===== src/rtl/rr_read_arbiter_pkg.sv =====
// Shared types and constants for the round-robin AXI read arbiter.
`ifndef ADDR_WIDTH
`define ADDR_WIDTH 26
`endif
`ifndef DATA_WIDTH
`define DATA_WIDTH 32
`endif

package rr_read_arbiter_pkg;
    localparam int AXI_ID_WIDTH  = 4;
    localparam int AXI_LEN_WIDTH = 4;

    typedef enum logic [1:0] {
        IDLE = 2'd0,
        ADDR = 2'd1,
        DATA = 2'd2
    } arb_state_t;

    // Index width that stays at least one bit wide for a single master.
    function automatic int idx_width(input int n);
        return (n > 1) ? $clog2(n) : 1;
    endfunction
endpackage


===== src/rtl/rr_picker.sv =====
// Rotating priority encoder: first asserted request at or after i_start, wrapping.
module rr_picker
    import rr_read_arbiter_pkg::*;
#(
    parameter int N     = 3,
    parameter int IDX_W = idx_width(N)
) (
    input  logic [N-1:0]     i_req,
    input  logic [IDX_W-1:0] i_start,
    output logic [IDX_W-1:0] o_grant,
    output logic             o_valid
);
    // Scan from farthest to nearest so the nearest hit is the last assignment.
    always_comb begin
        int w_idx;
        o_grant = '0;
        o_valid = 1'b0;
        for (int k = N - 1; k >= 0; k--) begin
            w_idx = (int'(i_start) + k) % N;
            if (i_req[w_idx]) begin
                o_grant = IDX_W'(w_idx);
                o_valid = 1'b1;
            end
        end
    end
endmodule


===== src/rtl/rr_read_arbiter.sv =====
// Arbitrates several read masters onto one AXI read port, one burst in flight at a time.
module rr_read_arbiter
    import rr_read_arbiter_pkg::*;
#(
    parameter int MASTERS    = 3,
    parameter int ADDR_WIDTH = `ADDR_WIDTH,
    parameter int DATA_WIDTH = `DATA_WIDTH,
    parameter int FIXED_PRIO = 0
) (
    input  logic                              clk,
    input  logic                              rst_n,
    input  logic [MASTERS-1:0]                m_arvalid,
    output logic [MASTERS-1:0]                m_arready,
    input  logic [MASTERS*ADDR_WIDTH-1:0]     m_araddr,
    input  logic [MASTERS*AXI_LEN_WIDTH-1:0]  m_arlen,
    output logic [MASTERS-1:0]                m_rvalid,
    input  logic [MASTERS-1:0]                m_rready,
    output logic                              m_rlast,
    output logic [DATA_WIDTH-1:0]             m_rdata,
    output logic                              s_arvalid,
    input  logic                              s_arready,
    output logic [AXI_ID_WIDTH-1:0]           s_arid,
    output logic [AXI_LEN_WIDTH-1:0]          s_arlen,
    output logic [ADDR_WIDTH-1:0]             s_araddr,
    input  logic                              s_rvalid,
    output logic                              s_rready,
    input  logic                              s_rlast,
    input  logic [AXI_ID_WIDTH-1:0]           s_rid,
    input  logic [DATA_WIDTH-1:0]             s_rdata,
    output logic                              o_busy,
    output logic                              o_err
);
    localparam int IDX_W = idx_width(MASTERS);

    arb_state_t               r_state;
    arb_state_t               w_next;
    logic [IDX_W-1:0]         r_g;
    logic [IDX_W-1:0]         r_last_g;
    logic [AXI_LEN_WIDTH-1:0] r_beat_cnt;
    logic                     r_err;
    logic [IDX_W-1:0]         w_start;
    logic [IDX_W-1:0]         w_pick;
    logic                     w_pick_valid;
    logic [ADDR_WIDTH-1:0]    w_sel_addr;
    logic [AXI_LEN_WIDTH-1:0] w_sel_len;
    logic                     w_id_match;
    logic                     w_ar_hs;
    logic                     w_fwd_hs;
    logic                     w_drain_hs;

    assign w_start = (FIXED_PRIO != 0) ? '0 :
                     ((int'(r_last_g) + 1 >= MASTERS) ? '0 : r_last_g + 1'b1);

    rr_picker #(
        .N     (MASTERS),
        .IDX_W (IDX_W)
    ) u_picker (
        .i_req   (m_arvalid),
        .i_start (w_start),
        .o_grant (w_pick),
        .o_valid (w_pick_valid)
    );

    assign w_sel_addr = m_araddr[int'(r_g)*ADDR_WIDTH +: ADDR_WIDTH];
    assign w_sel_len  = m_arlen[int'(r_g)*AXI_LEN_WIDTH +: AXI_LEN_WIDTH];
    assign w_id_match = (s_rid == AXI_ID_WIDTH'(r_g));
    assign w_ar_hs    = (r_state == ADDR) && s_arready;
    assign w_fwd_hs   = (r_state == DATA) && s_rvalid && w_id_match && m_rready[r_g];
    assign w_drain_hs = (r_state == DATA) && s_rvalid && !w_id_match;

    always_ff @(posedge clk or negedge rst_n) begin
        if (!rst_n) r_state <= IDLE;
        else        r_state <= w_next;
    end

    always_comb begin
        w_next = r_state;
        case (r_state)
            IDLE:    if (w_pick_valid)         w_next = ADDR;
            ADDR:    if (s_arready)            w_next = DATA;
            DATA:    if (w_fwd_hs && s_rlast)  w_next = IDLE;
            default:                           w_next = IDLE;
        endcase
    end

    // Beat counter mismatches against s_rlast flag a protocol error but never stall the burst.
    always_ff @(posedge clk or negedge rst_n) begin
        if (!rst_n) begin
            r_g        <= '0;
            r_last_g   <= IDX_W'(MASTERS - 1);
            r_beat_cnt <= '0;
            r_err      <= 1'b0;
        end else begin
            if (r_state == IDLE && w_pick_valid) r_g <= w_pick;
            if (w_ar_hs)
                r_beat_cnt <= w_sel_len;
            else if (w_fwd_hs && r_beat_cnt != '0)
                r_beat_cnt <= r_beat_cnt - 1'b1;
            if (w_fwd_hs && s_rlast) r_last_g <= r_g;
            if (w_drain_hs || (w_fwd_hs && (s_rlast != (r_beat_cnt == '0))))
                r_err <= 1'b1;
        end
    end

    always_comb begin
        m_arready = '0;
        m_rvalid  = '0;
        s_arvalid = 1'b0;
        s_arid    = '0;
        s_araddr  = '0;
        s_arlen   = '0;
        s_rready  = 1'b0;
        m_rdata   = '0;
        m_rlast   = 1'b0;
        case (r_state)
            ADDR: begin
                s_arvalid      = 1'b1;
                s_arid         = AXI_ID_WIDTH'(r_g);
                s_araddr       = w_sel_addr;
                s_arlen        = w_sel_len;
                m_arready[r_g] = s_arready;
            end
            DATA: begin
                m_rvalid[r_g] = s_rvalid && w_id_match;
                s_rready      = w_id_match ? m_rready[r_g] : 1'b1;
                m_rdata       = s_rdata;
                m_rlast       = s_rlast;
            end
            default: ;
        endcase
    end

    assign o_busy = (r_state != IDLE);
    assign o_err  = r_err;
endmodule


===== config.mk =====
export PLATFORM = ihp-sg13g2
export DESIGN_NAME = rr_read_arbiter
export DESIGN_NICKNAME = d
export VERILOG_FILES = /design/src/rtl/rr_read_arbiter_pkg.sv /design/src/rtl/rr_picker.sv /design/src/rtl/rr_read_arbiter.sv
export SDC_FILE = /design/constraint.sdc
export NUM_CORES = 1
export LEC_CHECK = 0
export BUFFER_PORTS_ARGS = -buffer_cell sg13g2_buf_2
export CORE_MARGIN = 25
export CORE_UTILIZATION = 30
export DETAILED_ROUTE_END_ITERATION = 10
export GPL_TIMING_DRIVEN = 0
export PLACE_DENSITY_LB_ADDON = 0.2
export SLEW_MARGIN = 40
export SYNTH_ARGS = -nofsm -noshare
export SYNTH_HDL_FRONTEND = slang
export SYNTH_SLANG_ARGS = --single-unit

===== constraint.sdc =====
create_clock -name clk -period 1.35 [get_ports clk]
set_input_delay 0.135 -clock clk [delete_from_list [all_inputs] [get_ports clk]]
set_output_delay 0.135 -clock clk [all_outputs]
set_load 0.05 [all_outputs]

Yosys cells after proc, flatten, opt, wreduce, memory -nomap -nowiden
Index checks and enable logic that the tools add are counted.

word-level totals
  input bits = 137
  flip-flop bits (word level) = 11
  output and inout port bits = 77

cells by class
  mux-type cells = 36
  eq/ne operators = 7
  $add $sub $neg = 5
  div/mod/pow operators = 3
  bitwise gates (word level) = 2
  multipliers = 1
  $lt $le $gt $ge = 6
  shifts and indexed selects = 2
  reductions and logical operators = 19

operators with widths
  cell                                                                       number
  32-bit by 4-bit < comparator with 1-bit output (second input constant)     3
  78-bit by 8-bit indexed part select with 26-bit output                     1
  32-bit by 3-bit remainder unit with 32-bit output (second input constant)  2
  3-bit by 3-bit remainder unit with 32-bit output (second input constant)   1
  32-bit 2-to-1 mux                                                          1
  26-bit 2-to-1 mux                                                          1
  2-bit 2-to-1 mux                                                           8
  1-bit 2-to-1 mux                                                           15
  4-bit 2-to-1 mux                                                           3
  12-bit by 5-bit indexed part select with 4-bit output                      1
  1-bit logical AND                                                          11
  1-bit binary-select mux with 2-bit select                                  4
  2-bit by 1-bit adder with 3-bit output (second input constant)             2
  3-bit AND                                                                  2
  2-bit by 4-bit multiplier with 6-bit output (second input constant)        1
  3-bit 2-to-1 mux                                                           2
  2-bit one-hot mux with 3 select lines                                      1
  4-bit by 2-bit == test with 1-bit output                                   1
  4-bit logical NOT                                                          1
  2-bit inequality test (second input constant)                              2
  2-bit nonzero test                                                         2
  4-bit nonzero test                                                         1
  4-bit by 1-bit subtractor with 4-bit output (second input constant)        1
  2-bit by 2-bit adder with 3-bit output (second input constant)             1
  13 further kinds                                                           13

Logic depth before layout (Yosys ltp)
Gate-level depths: netlist (run 1).

  depth after elaboration = 13
  gate-level depth with buffers = 7
  depth with buffers taken out = 6

Cells and area by module
From an unflattened synthesis (run 1), not the netlist that was laid out.

second synthesis, totals
  cell total of the unflattened synthesis = 236
  area, all modules = 2,916.4 µm²

modules (own cells, without submodules)
  module           cells each  area each (µm²)  times used
  rr_read_arbiter  226         2,816.6          1
  rr_picker        10          99.8             1

Least setup slack after synthesis (run 1)
No wires, ideal clock.

  path kind = register to output
  start = register r_state[1]
  end = output port m_arready[0]
  slack = -35 ps
  arrival = 1,250 ps
  cell stages (with the launch flop) = 6
  buffers on the path = 1
  cells stage by stage = dfrbpq_1 nand2b_1 buf_1 inv_1 nand2_1 nor3_1

between the ends
  longest elaborated chain between the ends = 2

ends and longest elaborated chain
  what                                      RTL line                RTL
  start, declared                           rr_read_arbiter.sv:35   arb_state_t r_state;
  start signal, assigned                    rr_read_arbiter.sv:73   else r_state <= w_next;
  2-bit by 1-bit == test with 1-bit output  rr_read_arbiter.sv:115  case (r_state)
  3-bit 2-to-1 mux                          rr_read_arbiter.sv:115
  end, declared                             rr_read_arbiter.sv:13   output logic [MASTERS-1:0] m_arready,

Every way passes these cells.

Worst setup path in the final report (run 1)
  start = register r_g[0]
  end = output port s_araddr[14]

between the ends
  longest elaborated chain between the ends = 3

ends and longest elaborated chain
  what                                                    RTL line                RTL
  start, declared                                         rr_read_arbiter.sv:37   logic [IDX_W-1:0] r_g;
  start signal, assigned                                  rr_read_arbiter.sv:94   if (r_state == IDLE && w_pick_valid) r_g <= w_pick;
  2-bit by 4-bit multiplier with 6-bit output             rr_read_arbiter.sv:64   assign w_sel_addr = m_araddr[int'(r_g)*ADDR_WIDTH +: ADDR_WIDTH];
  78-bit by 8-bit indexed part select with 26-bit output  rr_read_arbiter.sv:64
  26-bit 2-to-1 mux                                       rr_read_arbiter.sv:115
  end, declared                                           rr_read_arbiter.sv:24   output logic [ADDR_WIDTH-1:0] s_araddr,

Every way passes these cells.

==> run metrics, run 1 <==
Worst-Skew Late Latency=0.17 ns; Tapcell Cnt=0; area leader, netlist=mux2_1; dpl cells=459; Synth warnings=1; # setup viols final=0; Tcrit/Tclk final=0.967; Die Span Y=147 um; flop2flop setup slack=0.06 ns; routed via count=2,399; initial core utilization=0.310; clk buf depth=2; CORE AREA=9120 sq um; H-tree Lvls=1; Max Slew Vio Count=0; Final nets=613; Post-Layout Cell Count=475; clk root buf=buf_4; P_leak=267 nW; Post-DRT Antenna Nets=0; Overflow after GRT=0; WL per Instance=30.1 um; worst hold margin=0.125 ns; CP Class=reg -> out; clk sinks=11; Slew @ Worst Pin=0.302 ns; global-route wire length before repair=18,900 um; post-synth top area share=0.225; Placer Congestion=0.637; Worst slew margin=0.880; most frequent cells in the layout=buf_2, and2_1, mux2_1; I/O pin total=214; syn_area_per_cell=12.3 sq um; vias in the first global route=2,479; Final min period=1.31 ns; Main synth FF type=dfrbpq_1; PnR Total Power=4.72 mW; dominant cells by area after synthesis=mux2_1, dfrbpq_1, and2_1; commonest non-fill, non-tap cell in the layout=buf_2; Max-cap violations=0; antenna violations before repair=0; Placement Cell Area=4880 sq um; antenna cells=0; hold buffers post-CTS=0; pins over their fanout limit=0; IO Port Bufs=211; status=finished clean; mapped cell area=2830 sq um; largest net degree at the start of global routing=9; synthesis-stage register bit count=11; Hold Crit Class=in -> reg; number of vias per cell=5.05; Die Area=21,600 sq um; DP HPWL=12,300 um; Max Fclk=766 MHz; sequential element share of the synthesized area=0.191; layout cell share with drive strength beyond 1=0.568; Peak supply drop=0.0163 V; crit end category=output port; pwr/cell area=825 nW/um^2; drt total wl=14,300 um; WP data required=1.22 ns; endpoints failing hold=0; Total Routing Usage GR=0.0816; WP data arrival=1.17 ns; Area Growth Syn to Fin=103%; post-route cell area=5730 sq um; die width=147 um; Site Rows=25; Startpoint Class=flip-flop; RSZ-0062 raised after global routing=true; post-synthesis cell type count=27; Iter 0 DRT Violations=111; number of buffers created by CTS=3; CTS tree=done; CP max FO=8; Total Neg Setup Slack=0 ns; clk slew on worst S/H paths=0.04 ns; DRC errors left=0; DRT Pass-1 Iters=4; Clock Skews=0.00130 ns; Syn Inst Count=229
==> power breakdown <==
part / switching [mW] / internal (mW)
logic: 2.19 / 1.71
clock network: 0.0666 / 0.0838
registers: 0.0610 / 0.607
total: 2.32 / 2.40
==> synthesized netlist by cell type (5+ instances only) <==
| master | count |
|---|---|
| o21ai_1 | 10 |
| buf_1 | 20 |
| nor2b_1 | 6 |
| and2_1 | 38 |
| mux2_1 | 35 |
| nand2_1 | 5 |
| inv_1 | 5 |
| dfrbpq_1 | 11 |
| nor2_1 | 36 |
| a22oi_1 | 30 |
==> area by class of cell <==
cell class | count | area, sq um
repair buffers | 241 | 2670
inverters | 5 | 29.0
tie cells | 2 | 14.5
fillers | 508 | 3390
multi-input cells | 191 | 2180
clock inverters | 1 | 5.44
plain buffers | 21 | 243
flip-flops and latches | 11 | 541
clock buffers | 3 | 43.5
==> per-stage QoR <==
stage / worst slack (ns) / util
finish: 0.0446 / 0.628
global route: -0.0198 / 0.628
CTS: 0.000145 / 0.571
detailed placement: -0.273 / 0.536
global placement: -0.0742 / 0.521
floorplan: 0.0240 / -
==> registers in the layout, indices dropped and copies added (netlist names) <==
register / count
o_err: 1
r_beat_cnt: 4
r_g: 2
r_last_g: 2
r_state: 2
==> worst max-delay path: stages (launching register included) <==
cell and delay (ns):
dfrbpq_2 0.20, buf_8 0.08, buf_8 0.09, nor2b_2 0.10, buf_2 0.11, buf_4 0.11
a22oi_1 0.08, nor2_1 0.06, buf_2 0.16
==> per-layer routing <==
layer,track usage,routed length [um],up-vias
Metal4,0.00170,219,0
Metal1,-,-,1296
Metal2,0.166,6330,1062
Metal5,0,0,-
Metal3,0.158,7730,41
==> path summary, 6_finish.rpt <==
check | startpoint | end | depth (start not counted)
worst max-delay path | r_g[0]$_DFFE_PN0P_ | s_araddr[14] | 8
worst min register to register | o_err$_DFFE_PN0P_ | o_err$_DFFE_PN0P_ | 1
min in group asynchronous | rst_n | r_beat_cnt[2]$_DFFE_PN0P_ | 1
max in group asynchronous | rst_n | r_beat_cnt[0]$_DFFE_PN0P_ | 2
worst min-delay path | s_arready | r_state[0]$_DFFE_PN0P_ | 2
worst max register to register | r_g[0]$_DFFE_PN0P_ | r_beat_cnt[0]$_DFFE_PN0P_ | 8
==> timing repair <==
action / CTS / global route
setup buffers: 3 / 9
endpoints found under the setup margin: 60 / 60
resized for setup: 53 / 75
pin swaps: 1 / 4
==> cell families (layout without fill, tap and decap cells) <==
logic type / after synthesis / in the layout / synth area share
simple gates: 108 / 108 / 0.332
compound gates: 45 / 45 / 0.165
mux: 35 / 35 / 0.225
buf+inv: 26 / 271 / 0.0694
flops: 11 / 11 / 0.191
xor+xnor: 3 / 3 / 0.0154
other cells: 1 / 2 / 0.00257
Power figures use the tool's default switching activity.
==> run 2: changes to the inputs <==
REMOVE_ABC_BUFFERS = 1   (was not set)
==> run metrics, run 2 (synthesis gave the netlist of run 1 again) <==
Peak supply drop=0.00967 V (-41%); commonest non-fill, non-tap cell in the layout=buf_2; PnR worst setup slack=-0.00862 ns (-0.0532 ns); Tapcell Cnt=0 (unchanged); reg-to-reg endpoint=r_last_g[1]$_DFFE_PN1P_; vias in the first global route=2,484 (+0.20%); number of vias per cell=5.09 (+0.76%); Placer Congestion=0.643 (+0.82%); Setup Slack @ Placement=-0.369 ns (-0.0964 ns); I/O pin total=214 (unchanged); Die Span Y=147 um (unchanged); clk sinks=11 (unchanged); most frequent cells in the layout=buf_2, and2_1, mux2_1; H-tree Lvls=1 (unchanged); Post-DRT Antenna Nets=0 (unchanged); Worst-Skew Late Latency=0.17 ns (about the same); IO Port Bufs=211 (unchanged); Total Neg Setup Slack=-0.00862 ns (-0.00862 ns); WHS Path Cells=2 (unchanged); initial core utilization=0.310 (unchanged); Iter 0 DRT Violations=154 (+39%); Startpoint Class=flip-flop; antenna violations before repair=0 (unchanged); NetSw=2.27 mW (-2.3%); max reg flops=4 (unchanged); dpl cells=449 (-2.2%); failing checks=negative setup slack; Final min period=1.36 ns (+0.0532 ns); routed via count=2,402 (+0.13%); P_int=2.18 mW (-9.3%); CORE AREA=9120 sq um (unchanged); WP data required=1.22 ns (about the same); Area Growth Syn to Fin=93.8%; Final nets=610 (-0.49%); antenna cells=0 (unchanged); Slew @ Worst Pin=0.279 ns (-0.0225 ns); Overflow after GRT=0 (unchanged); PnR Total Power=4.45 mW (-5.9%); Reg2Reg Launch Point=r_g[0]$_DFFE_PN0P_; global-route wire length before repair=19,400 um (+2.2%); RSZ-0062 raised after global routing=true; DRT Pass-1 Iters=4 (unchanged); CP Class=reg -> out; DP HPWL=12,400 um (+0.35%); Max Fclk=736 MHz (-3.9%); Worst slew margin=0.889 (+0.00899); Worst R2R Path Depth=9 (+1); Comb power frac=0.812 (-0.015); Die Area=21,600 sq um (unchanged); Site Rows=25 (unchanged); worst hold margin=0.146 ns (+0.0204 ns); layout cell share with drive strength beyond 1=0.553 (-0.0155); crit end category=output port; WL per Instance=30.8 um (+2.4%); P_leak=281 nW (+5.4%); clk root buf=buf_4; Fillers=495 (-2.6%); largest register by flop count=r_beat_cnt; Max-cap violations=0 (unchanged); drt total wl=14,500 um (+1.7%); largest net degree at the start of global routing=9 (unchanged); share of power burned in registers=0.153 (+0.012); Hold Crit Class=in -> reg; # setup viols final=1 (+1); Clock Skews=0.000724 ns (-0.000580 ns); Critical Path Sink=m_rvalid[1]; Max Slew Vio Count=0 (unchanged); Worst Setup SP=r_g[0]$_DFFE_PN0P_; flop2flop setup slack=0.02 ns (-0.04 ns); die width=147 um (unchanged); share of power burned in the clock network=0.035 (+0.003); DRC errors left=0 (unchanged); pwr/cell area=812 nW/um^2 (-1.5%); status=complete, but fails checks; pins over their fanout limit=0 (unchanged); Switching Share=0.510 (+0.0187); WP data arrival=1.22 ns (+0.05 ns); number of buffers created by CTS=3 (unchanged); clk slew on worst S/H paths=0.04 ns (about the same); clk buf depth=2 (unchanged); CTS tree=done; Post-Layout Cell Count=472 (-0.63%); Tcrit/Tclk final=1.01 (+0.0394); endpoints failing hold=0 (unchanged); Total Routing Usage GR=0.0842 (+0.00264); CP max FO=4 (-4)
run 2: changes by cell type in the layout (fill, tap and decap cells not counted), moves of 2 or more:
cell,delta
buf_4,+6
dfrbpq_1,-2
buf_1,-4
buf_8,-18
nor2_1,+14
nor2b_1,+2
nor2b_2,-2
buf_2,+12
nor2_2,-14
dfrbpq_2,+2
run 2: per-layer routing:
layer / vias up / GRT usage / routed length [um]
Metal1: 1295 / - / -
Metal2: 1066 / 0.174 / 6510
Metal3: 41 / 0.162 / 7800
Metal4: 0 / 0.00127 / 222
Metal5: - / 0 / 0
run 2: stage by stage:
step / utilization / instance area (sq um)
floorplan: - / 2660
finish: 0.600 / 5470
detailed placement: 0.525 / 4790
global route: 0.600 / 5470
global placement: 0.502 / 4580
CTS: 0.578 / 5270
run 2: power by group through the flow:
stage,combinational [mW],sequential [mW],clock [mW]
6_report,3.61,0.680,0.156
3_3_place_gp,2.84,0.767,0
3_5_place_dp,3.04,0.677,0
5_1_grt,3.81,0.690,0.166
2_1_floorplan,1.99,0.732,0
4_1_cts,3.40,0.688,0.157
run 2: cell type report:
type	instances	area [sq um]	area share
repair buffers	259	2700	0.493
clock buffers	3	43.5	0.00795
clock inverters	1	5.44	0.000994
flip-flops and latches	11	544	0.0994
multi-input cells	191	2130	0.389
tie cells	2	14.5	0.00265
inverters	5	34.5	0.00630
run 2: how the worst min path moves through the flow:
stage | from | slack [ns] | endpoint
floorplan | s_arready | 0.22 | r_state[0]$_DFFE_PN0P_
global placement | o_err$_DFFE_PN0P_ | 0.30 | o_err$_DFFE_PN0P_
detailed placement | o_err$_DFFE_PN0P_ | 0.31 | o_err$_DFFE_PN0P_
CTS | s_arready | 0.14 | r_state[0]$_DFFE_PN0P_
global route | s_arready | 0.15 | r_state[0]$_DFFE_PN0P_
finish | s_arready | 0.15 | r_state[0]$_DFFE_PN0P_
run 2: critical path, stage by stage, from the launching register on:
cell      delay (ns)
dfrbpq_2        0.21
buf_8           0.09
buf_16          0.07
xor2_1          0.10
nor4_2          0.16
nand2b_1        0.17
nor2_1          0.11
buf_4           0.16
run 2: timing repair:
action	4_1_cts	5_1_grt
hold buffers	0	0
endpoints found under the setup margin	71	56
pin swaps	9	5
resized for setup	72	28
cloned	0	0
endpoints found under the hold margin	0	0
setup buffers	13	9
==> run 3: changes to the inputs <==
clock period = 1.2 ns   (was 1.35 ns; I/O delays follow)
==> run metrics, run 3 (synthesis gave the netlist of run 1 again) <==
routed via count=2,577 (+7.3%); H-tree Lvls=1 (unchanged); # setup viols final=42 (+41); endpoints failing hold=0 (unchanged); Bufs and invs on worst path=4 (+1); pins over their fanout limit=0 (unchanged); layout cell share with drive strength beyond 1=0.630 (+0.0767); Peak supply drop=0.0103 V (+6.9%); share of power burned in registers=0.127 (-0.026); crit path cell chain=buf_8 -> buf_16 -> xor2_1 -> nor4_2 -> nand2b_1 -> buf_2 -> nor2_2 -> buf_8; clk sinks=11 (unchanged); Comb power frac=0.845 (+0.033); P_leak=255 nW (-9.2%); Placer Congestion=0.643 (unchanged); worst hold margin=0.133 ns (-0.0127 ns); PnR worst setup slack=-0.178 ns (-0.169 ns); Switching Share=0.461 (-0.0494); most frequent cells in the layout=buf_2, buf_8, and2_1; Post-DRT Antenna Nets=0 (unchanged); CP Class=reg -> out; Tapcell Cnt=0 (unchanged); crit end category=output port; Final nets=624 (+2.3%); WL per Instance=32.8 um (+6.6%); failing checks=negative setup slack; RSZ-0062 raised after global routing=true; Tcrit/Tclk final=1.15; initial core utilization=0.310 (unchanged); max reg flops=4 (unchanged); cell family with most CP delay=simple AND/OR/NAND/NOR gates; Overflow after GRT=0 (unchanged); commonest non-fill, non-tap cell in the layout=buf_2; Fillers=416 (-16%); Clock Skews=0.00109 ns (+0.000369 ns); Area Growth Syn to Fin=127%; CP max stage delay=0.20 ns (about the same); slowest CP cell=dfrbpq_2; antenna cells=0 (unchanged); P_int=3.34 mW (+54%); DP HPWL=12,400 um (unchanged); Iter 0 DRT Violations=128 (-17%); Worst slew margin=0.890 (+0.00121); hold buffers post-CTS=0 (unchanged); Hold Crit Class=in -> reg; antenna violations before repair=0 (unchanged); largest register by flop count=r_beat_cnt; Worst path most repeated cell=buf_8; CTS tree=done; DRT Pass-1 Iters=4 (unchanged); NetSw=2.86 mW (+26%); DRC errors left=0 (unchanged); die width=147 um (unchanged); drt total wl=15,900 um (+9.7%); clk slew on worst S/H paths=0.04 ns (about the same); CP max FO=3 (-1); WP data arrival=1.26 ns (+0.04 ns); Slew @ Worst Pin=0.276 ns (-0.00302 ns); CORE AREA=9120 sq um (unchanged); pwr/cell area=966 nW/um^2 (+19%); Final min period=1.38 ns; clk root buf=buf_4; clk buf depth=2 (unchanged); WP data required=1.08 ns (-0.14 ns); IO Port Bufs=211 (unchanged); Startpoint Class=flip-flop; Total Routing Usage GR=0.0909 (+0.00666); Die Span Y=147 um (unchanged); I/O pin total=214 (unchanged); Worst-Skew Late Latency=0.17 ns (about the same); global-route wire length before repair=21,000 um (+8.6%); Max Slew Vio Count=0 (unchanged); number of vias per cell=5.30 (+4.2%); number of buffers created by CTS=3 (unchanged); share of power burned in the clock network=0.029 (-0.006); vias in the first global route=2,626 (+5.7%); status=complete, but fails checks; largest net degree at the start of global routing=9 (unchanged); Die Area=21,600 sq um (unchanged); Site Rows=25 (unchanged); Max-cap violations=0 (unchanged); Max Fclk=726 MHz; Setup Slack @ Placement=-0.519 ns (-0.150 ns)
-- run 3: stage by stage --
| step | TNS (ns) | util | cells | power (mW) | cell area, sq um |
|---|---|---|---|---|---|
| floorplan | -39.91 | - | 209 | 3.07 | 2660 |
| global placement | -73.88 | 0.502 | 420 | 4.06 | 4580 |
| detailed placement | -13.21 | 0.525 | 449 | 4.18 | 4790 |
| CTS | -3.90 | 0.659 | 477 | 5.70 | 6010 |
| global route | -6.78 | 0.704 | 486 | 6.45 | 6420 |
| finish | -3.40 | 0.704 | 486 | 6.20 | 6420 |
-- run 3: metal layers --
| layer | routed length, um | global-route usage | share of wire | vias up |
|---|---|---|---|---|
| Metal1 | - | - | - | 1322 |
| Metal2 | 7300 | 0.198 | 0.46 | 1181 |
| Metal3 | 8170 | 0.166 | 0.51 | 74 |
| Metal4 | 469 | 0.00255 | 0.029 | 0 |
| Metal5 | 0 | 0 | 0 | - |
-- run 3: what timing repair did --
item                                    CTS  global route
pin swaps                                21            29
endpoints found under the setup margin   71            62
setup buffers                            28            10
hold endpoints to repair                  0             0
cloned                                    0             0
gates resized for setup                 163            49
-- run 3: cell type report --
cell class                 count  area [sq um]  area share
clock buffer                   3          43.5     0.00679
clock inverter                 1          5.44    0.000848
inverter                       5          41.7     0.00650
multi-input combinational    191          2250       0.351
sequential                    11           546      0.0851
tie                            2          14.5     0.00226
timing repair buffer         273          3510       0.548
-- run 3: final timing paths --
check                      depth (start not counted)               start                        end  slack, ns
setup / recovery                                   8  r_g[0]$_DFFE_PN0P_                m_rvalid[1]      -0.18
hold / removal                                     2           s_arready     r_state[0]$_DFFE_PN0P_       0.13
hold reg to reg                                    1   o_err$_DFFE_PN0P_          o_err$_DFFE_PN0P_       0.32
max in group asynchronous                          2               rst_n          o_err$_DFFE_PN0P_       0.73
setup reg to reg                                  10  r_g[0]$_DFFE_PN0P_  r_beat_cnt[1]$_DFFE_PN0P_      -0.12
min in group asynchronous                          1               rst_n  r_beat_cnt[2]$_DFFE_PN0P_       0.16
-- run 3: power groups by stage --
stage | sequential (mW) | combinational, mW | clock [mW]
4_1_cts | 0.775 | 4.75 | 0.177
6_report | 0.786 | 5.24 | 0.178
2_1_floorplan | 0.824 | 2.24 | 0
3_5_place_dp | 0.762 | 3.42 | 0
3_3_place_gp | 0.863 | 3.20 | 0
5_1_grt | 0.799 | 5.46 | 0.191
-- run 3: worst reg2reg max path, stage delays in order (launching register included) --
cell and delay [ns]:
dfrbpq_2 0.20, buf_8 0.08, buf_16 0.07, xor2_1 0.10, nor4_2 0.13, buf_2 0.14
buf_8 0.08, buf_1 0.06, nand3_1 0.09, mux2_1 0.15, mux2_1 0.11
